**src/rtl/alu_writeback.sv**
```systemverilog
// ============================================================================
// Module   : alu_writeback
// Summary  : Writeback stage after the ALU. Sequences one or two register-file
//            writes per ALU result and keeps sticky divide-by-zero and
//            illegal-opcode flags.
// Revision : 1.0
// ============================================================================
`default_nettype none

module alu_writeback #(
    parameter int unsigned DATA_W  = 16,
    parameter int unsigned ADDR_W  = 4,
    parameter int unsigned R0_ADDR = 0
) (
    input  logic              clk,
    input  logic              rst_n,
    input  logic              in_valid,
    output logic              in_ready,
    input  logic [DATA_W-1:0] in_out,
    input  logic [DATA_W-1:0] in_r0,
    input  logic [3:0]        in_con,
    input  logic [ADDR_W-1:0] in_dest,
    input  logic              in_div0,
    input  logic              flush,
    input  logic              err_clr,
    output logic              wr_en,
    output logic [ADDR_W-1:0] wr_addr,
    output logic [DATA_W-1:0] wr_data,
    output logic              div_zero,
    output logic              illegal_op,
    output logic              busy
);

    localparam logic [1:0] C_ST_IDLE    = 2'd0;
    localparam logic [1:0] C_ST_WR_MAIN = 2'd1;
    localparam logic [1:0] C_ST_WR_R0   = 2'd2;

    localparam logic [ADDR_W-1:0] C_R0_ADDR = ADDR_W'(R0_ADDR);

    logic [1:0]        r_state;
    logic [1:0]        w_state_nxt;
    logic [DATA_W-1:0] r_out;
    logic [DATA_W-1:0] r_r0;
    logic [3:0]        r_con;
    logic [ADDR_W-1:0] r_dest;
    logic              r_dual;
    logic              r_div_zero;
    logic              r_illegal;

    logic w_is_single;
    logic w_is_dual;
    logic w_is_div0;
    logic w_is_illegal;
    logic w_accept;
    logic w_accept_wr;

    // Opcode classification of the incoming result
    always_comb begin
        w_is_single  = (in_con == 4'd1) || (in_con == 4'd2);
        w_is_dual    = (in_con == 4'd4) || ((in_con == 4'd8) && !in_div0);
        w_is_div0    = (in_con == 4'd8) && in_div0;
        w_is_illegal = !(w_is_single || w_is_dual || w_is_div0);
    end

    // A held DUAL in its first write cycle still owes the R0 write
    assign in_ready    = !((r_state == C_ST_WR_MAIN) && r_dual);
    assign w_accept    = in_valid && in_ready && !flush;
    assign w_accept_wr = w_accept && (w_is_single || w_is_dual);

    always_comb begin
        w_state_nxt = C_ST_IDLE;
        if (!flush) begin
            case (r_state)
                C_ST_IDLE:    w_state_nxt = w_accept_wr ? C_ST_WR_MAIN : C_ST_IDLE;
                C_ST_WR_MAIN: begin
                    if (r_dual)
                        w_state_nxt = C_ST_WR_R0;
                    else
                        w_state_nxt = w_accept_wr ? C_ST_WR_MAIN : C_ST_IDLE;
                end
                C_ST_WR_R0:   w_state_nxt = w_accept_wr ? C_ST_WR_MAIN : C_ST_IDLE;
                default:      w_state_nxt = C_ST_IDLE;
            endcase
        end
    end

    always_ff @(posedge clk or negedge rst_n) begin
        if (!rst_n) begin
            r_state <= C_ST_IDLE;
            r_out   <= '0;
            r_r0    <= '0;
            r_con   <= '0;
            r_dest  <= '0;
            r_dual  <= 1'b0;
        end else begin
            r_state <= w_state_nxt;
            if (w_accept) begin
                r_out  <= in_out;
                r_r0   <= in_r0;
                r_con  <= in_con;
                r_dest <= in_dest;
                r_dual <= w_is_dual;
            end
        end
    end

    // Sticky flags: a new offence in the same cycle as err_clr keeps the flag set
    always_ff @(posedge clk or negedge rst_n) begin
        if (!rst_n) begin
            r_div_zero <= 1'b0;
            r_illegal  <= 1'b0;
        end else begin
            r_div_zero <= (w_accept && w_is_div0)    || (r_div_zero && !err_clr);
            r_illegal  <= (w_accept && w_is_illegal) || (r_illegal  && !err_clr);
        end
    end

    always_comb begin
        wr_en   = 1'b0;
        wr_addr = '0;
        wr_data = '0;
        case (r_state)
            C_ST_WR_MAIN: begin
                wr_en   = 1'b1;
                wr_addr = r_dest;
                wr_data = r_out;
            end
            C_ST_WR_R0: begin
                wr_en   = 1'b1;
                wr_addr = C_R0_ADDR;
                wr_data = r_r0;
            end
            default: ;
        endcase
    end

    assign div_zero   = r_div_zero;
    assign illegal_op = r_illegal;
    assign busy       = (r_state != C_ST_IDLE);

    // The held opcode is kept for visibility only; the class bit drives sequencing
    logic w_unused;
    assign w_unused = ^r_con;

endmodule

`default_nettype wire

```
**config.mk**
```make
export PLATFORM = asap7
export DESIGN_NAME = alu_writeback
export DESIGN_NICKNAME = d
export VERILOG_FILES = /design/src/rtl/alu_writeback.sv
export SDC_FILE = /design/constraint.sdc
export NUM_CORES = 1
export LEC_CHECK = 0
export ABC_AREA = 1
export BUFFER_PORTS_ARGS = -buffer_cell BUFx2_ASAP7_75t_R
export CORE_ASPECT_RATIO = 0.8
export CORE_UTILIZATION = 55
export CORNER = BC
export DETAILED_ROUTE_END_ITERATION = 8
export PLACE_DENSITY = 0.82
export SETUP_SLACK_MARGIN = 50.0
export SLEW_MARGIN = 10
export SYNTH_ARGS = -nofsm -noshare
export SYNTH_HDL_FRONTEND = slang
export SYNTH_SLANG_ARGS = --single-unit
```
**constraint.sdc**
```tcl
# times in ps, capacitances in fF
create_clock -name clk -period 450 [get_ports clk]
set_input_delay 22.5 -clock clk [delete_from_list [all_inputs] [get_ports clk]]
set_output_delay 22.5 -clock clk [all_outputs]
set_load 1 [all_outputs]
```
==> results of run 1 <==
## power by group through the flow
stage | logic (mW) | registers (mW) | clock network (mW)
detailed placement | 0.0721 | 0.156 | 0
finish | 0.0804 | 0.152 | 0.0943
floorplan | 0.0556 | 0.154 | 0
global placement | 0.0712 | 0.155 | 0
CTS | 0.0798 | 0.152 | 0.0946
global route | 0.0845 | 0.153 | 0.0992
## synthesized netlist by cell type
| library cell | number |
|---|---|
| INVx1 | 46 |
| NAND2x1 | 44 |
| DFFASRHQNx1 | 41 |
| OA21x2 | 37 |
| AO22x1 | 16 |
| NOR2x1 | 8 |
| AND3x1 | 4 |
| BUFx3 | 4 |
| BUFx2 | 3 |
| AOI21x1 | 2 |
| BUFx12f | 2 |
| BUFx6f | 2 |
| INVx3 | 2 |
| NAND2x2 | 2 |
| OR2x2 | 2 |
| AND2x2 | 1 |
| NAND3x1 | 1 |
| NOR2x2 | 1 |
| OAI21x1 | 1 |
| OAI22x1 | 1 |
| TIEHIx1 | 1 |
## layout make-up
cell class / count / area, um^2 / area share
tie cells: 41 / 1.79 / 0.0426
multi-input cells: 120 / 12.1 / 0.288
flip-flops and latches: 41 / 15.5 / 0.369
well taps: 48 / 1.40 / 0.0333
repair buffers: 111 / 8.09 / 0.192
clock buffers: 8 / 0.948 / 0.0225
inverters: 48 / 2.16 / 0.0513
## worst max-delay path, delay by kind of cell, from the launching register on
kind	cells	cell delay, ps
buffers and inverters	1	12
DFF	1	66
and+or+nand+nor	3	136
AOI/OAI and AO/OA	1	37
## registers in the layout, summed over array words and instances (netlist names)
signal / flops
r_dest: 4
r_state: 2
r_dual: 1
r_r0: 16
illegal_op: 1
r_out: 16
div_zero: 1
## stage by stage
stage                     std cells  setup slack, ps
after floorplan                 261              275
final                           417              157
after global routing            417              153
after CTS                       416              165
after global placement          368              174
after detailed placement        368              166
## routing by layer
layer | vias to the layer above | track usage | wire (um)
M2 | 1188 | 0.192 | 215
M5 | 0 | 0.0457 | 44
M1 | 934 | - | -
M4 | 50 | 0.0330 | 67
M3 | 164 | 0.166 | 289
M6 | 0 | 0 | 0
M7 | - | 0 | 0
## logic make-up after synthesis
kind of cell,share of synthesized area
AND/OR/NAND/NOR,0.184
AO/OA/AOI/OAI,0.204
buffers and inverters,0.113
flip-flops,0.497
other,0.00140
## final timing paths
path	startpoint	to	slack, ps	cells past startpoint
max	r_state[1]	r_out[6]	157	5
min	rst_n	r_out[9]	2	1
max reg2reg	r_state[1]	r_out[6]	157	5
min reg2reg	div_zero	div_zero	39	1
max in group asynchronous	rst_n	r_out[15]	417	1
min in group clk	in_dest[1]	r_dest[1]	6	3
## repair_timing
item,CTS,global route
hold buffers,40,1
endpoints found under the setup margin,0,0
endpoints found under the hold margin,39,1
resized for setup,0,0
==> flow_summary.json, run 1 <==
{
  "crit_top_cell": "NAND2x2",
  "grt_pass1_vias": 2309,
  "pin_count": 71,
  "grt_usage": 0.0883,
  "clk_transition_reported_paths_ps": 28,
  "initial_utilization": 0.576,
  "worst_ir_drop_vdd_uv": 1770,
  "nFillCells": 307,
  "numPortBuffers": 70,
  "final_core_util": 0.776,
  "end_kind": "flop",
  "critPathKind": "flop to flop",
  "root_buffer": "BUFx2",
  "grt_start_max_net_pins": 76,
  "skew_ps": 3.96,
  "setup-violations-final": 0,
  "grt_overflow_total": 0,
  "cp_slowest_stage_delay_ps": 97,
  "switchingPower_uw": 93.6,
  "synth-seq-area-share": 0.497,
  "dr.first_iter.drc_count": 93,
  "slew_headroom": 0.203,
  "power.total_uw": 327,
  "rows": 24,
  "path_max_fanout": 75,
  "synth.distinct_cells": 21,
  "postCtsSetupBuffers": 0,
  "period_needed_ps": 293,
  "yosys_register_bits": 41,
  "powerDensity_nw_per_um2": 7770,
  "fin_nets": 414,
  "die_y_um": 8.74,
  "synthesis.area_um2": 31.3,
  "diodes": 0,
  "synth_top_cell_by_area": "DFFASRHQNx1",
  "synth_area_leaders": "DFFASRHQNx1 50%, NAND2x1 12%, OA21x2 12%",
  "p_clk_frac": 0.289,
  "dieArea_um2": 91.2,
  "htree_num_levels": 2,
  "synthCells": 221,
  "area_delta_synth_final_pct": 34.6,
  "slew_violations": 0,
  "rsz0062_at_grt": "no",
  "die_x_um": 10.4,
  "fmax_ghz": 3.42,
  "gp_congestion": 0.519,
  "cp_slowest_cell": "NAND2x2",
  "switching_share": 0.286,
  "tns_ps": 0,
  "netlist.area_leader.share": 0.497,
  "layout_commonest_cell": "BUFx2",
  "final_area_um2": 42.1,
  "seq_power_share": 0.465,
  "grt_pass1_wl_um": 1030,
  "crit_arrival_ps": 319,
  "worstPathRequired_ps": 476,
  "post-route-period-util": 0.650,
  "cts_buffers": 5,
  "cts_tree": "done",
  "placed_area_um2": 38.1,
  "wl_um": 616,
  "routedWlPerCell_um": 1.48,
  "cp-start-kind": "flop",
  "avgSynthCellArea_um2": 0.141,
  "viasPerCell": 5.60,
  "core-area_um2": 54.2,
  "layout-drive-gt1-share": 0.444,
  "final_cell_mix": "116 x BUFx2, 46 x INVx1, 44 x NAND2x1",
  "tightest_slew_ps": 255,
  "route.antenna.remaining_nets": 0,
  "p_int_uw": 233,
  "cts.sinks": 41,
  "status": "finished, final reports clean",
  "drc": 0,
  "drv_cap": 0,
  "ys_warn_count": 1,
  "cts.path.max_buffers": 2,
  "fin_hold_ws_ps": 1.91,
  "p_leak_nw": 20.5,
  "pwr-share-comb": 0.246,
  "clk_latency_ps": 40,
  "final_hold_viol_count": 0,
  "dr.pass1.iters": 4,
  "hpwl_um": 426,
  "cp_cell_sequence": "INVx3, NOR2x2, NAND2x2, NAND2x2, OA21x2",
  "vias": 2336,
  "hold_path.class": "primary input to async pin"
}
Power figures use the tool's default switching activity.
==> run 2: changes to the inputs <==
Settings changed: CORE_UTILIZATION 55 to 48, PLACE_DENSITY 0.82 to 0.76.
Clock period 450 ps to 260 ps, I/O delays scaled along.
==> flow_summary.json, run 2 (same netlist as run 1, synthesis figures left out) <==
{
  "status": "finished, final reports clean",
  "fmax_ghz": 5.02,
  "grt_start_max_net_pins": 42,
  "slew_headroom": 0.582,
  "cp_top_family": "simple AND/OR/NAND/NOR gates",
  "diodes": 0,
  "fin_nets": 461,
  "cts.path.max_buffers": 2,
  "dr.pass1.iters": 4,
  "slew_violations": 0,
  "layout-drive-gt1-share": 0.510,
  "end_kind": "flop",
  "grt_pass1_wl_um": 1070,
  "reg_top3": "r_out (16), r_r0 (16), r_dest (4)",
  "area_delta_synth_final_pct": 46.2,
  "dr.first_iter.drc_count": 42,
  "setup-violations-final": 0,
  "route.antenna.remaining_nets": 0,
  "routedWlPerCell_um": 1.40,
  "skew_ps": 3.89,
  "cts_buffers": 5,
  "cts_tree": "done",
  "p_leak_nw": 23.1,
  "grt_pass1_vias": 2550,
  "layout_commonest_cell": "BUFx2",
  "hold_path.class": "primary input to flop",
  "gp_congestion": 0.550,
  "pin_count": 71,
  "grt_overflow_total": 0,
  "fin_hold_ws_ps": 3.31,
  "cp_num_buf_inv": 1,
  "die_x_um": 11.0,
  "crit_top_cell": "NAND2x2",
  "viasPerCell": 5.54,
  "crit_arrival_ps": 224,
  "die_y_um": 9.22,
  "dp_cells": 375,
  "hpwl_um": 440,
  "worstPathRequired_ps": 285,
  "root_buffer": "BUFx2",
  "path_max_fanout": 18,
  "tightest_slew_ps": 134,
  "cp_cell_sequence": "NOR2x2, NAND2x2, NAND2x2, BUFx4f, NAND2x1, OA21x2",
  "htree_num_levels": 2,
  "initial_utilization": 0.497,
  "drv_cap": 0,
  "critPathKind": "flop to flop",
  "placed_area_um2": 38.6,
  "final_area_um2": 45.7,
  "clk_latency_ps": 39,
  "rsz0062_at_grt": "no",
  "nFillCells": 345,
  "final_hold_viol_count": 0,
  "top_layer": "M5",
  "post-route-period-util": 0.766,
  "vias": 2580,
  "powerDensity_nw_per_um2": 11800,
  "final_cell_mix": "156 x BUFx2, 45 x INVx1, 44 x NAND2x1",
  "wl_m2_um": 221,
  "wl_m4_um": 63,
  "cts.sinks": 41,
  "worst_ir_drop_vdd_uv": 3040,
  "wl_um": 654,
  "period_needed_ps": 199,
  "wl_m3_um": 322,
  "grt_usage": 0.0815,
  "clk_transition_reported_paths_ps": 26,
  "register_area_um2": 15.5,
  "dieArea_um2": 102,
  "final_cells": 466,
  "core-area_um2": 62.9,
  "cp-start-kind": "flop",
  "multi_input_area_um2": 12.2,
  "tns_ps": 0,
  "cp_slowest_stage_delay_ps": 57,
  "cp_slowest_cell": "DFFASRHQNx1",
  "numPortBuffers": 70,
  "drc": 0,
  "rows": 26
}
[run 2: path summary, 6_finish.rpt]
check / startpoint / end / slack (ps) / cells past startpoint
worst min-delay path: flush / r_state[1] / 3 / 4
worst max-delay path: r_state[0] / r_out[15] / 61 / 6
max in group asynchronous: rst_n / r_r0[15] / 224 / 2
min in group asynchronous: rst_n / r_out[7] / 5 / 2
worst min register to register: r_dest[2] / r_dest[2] / 49 / 2
worst max register to register: r_state[0] / r_out[15] / 61 / 6
[run 2: stage by stage]
stage,total power [mW],setup slack (ps),util
global route,0.559,56.9,0.726
global placement,0.392,37.8,0.613
CTS,0.537,51.1,0.717
detailed placement,0.394,34.1,0.613
floorplan,0.362,85.4,-
finish,0.541,60.9,0.726
[run 2: cell type report]
cell class,instances,share of cell area
multi-input cells,120,0.267
clock buffers,6,0.0131
inverters,48,0.0475
tie cells,41,0.0392
flip-flops and latches,41,0.340
well taps,52,0.0332
repair buffers,158,0.260
[run 2: where the power goes]
group	internal [mW]	leakage [nW]	total (mW)	switching (mW)
Sequential	0.240	4.97	0.263	0.0236
Clock	0.0520	0.446	0.123	0.0714
Combinational	0.0885	17.7	0.155	0.0661
Total	0.380	23.1	0.541	0.161
[run 2: metal layers]
metal  vias up  GRT usage
M7           -          0
M2        1356      0.166
M5           0     0.0441
M6           0          0
M3         149      0.162
M1        1026          -
M4          49     0.0280
[run 2: what timing repair did]
| action | 4_1_cts | 5_1_grt |
|---|---|---|
| endpoints found under the hold margin | 62 | 2 |
| pin swaps | 0 | 1 |
| gates resized for setup | 3 | 3 |
| hold buffers | 79 | 2 |
| setup buffers | 1 | 3 |
| setup endpoints to repair | 50 | 41 |
[run 2: worst reg2reg max path: cells and delay by family (launching register included)]
family | cells | stage delay [ps]
buf+inv | 1 | 27
simple gates | 4 | 85
flops | 1 | 57
compound gates | 1 | 17
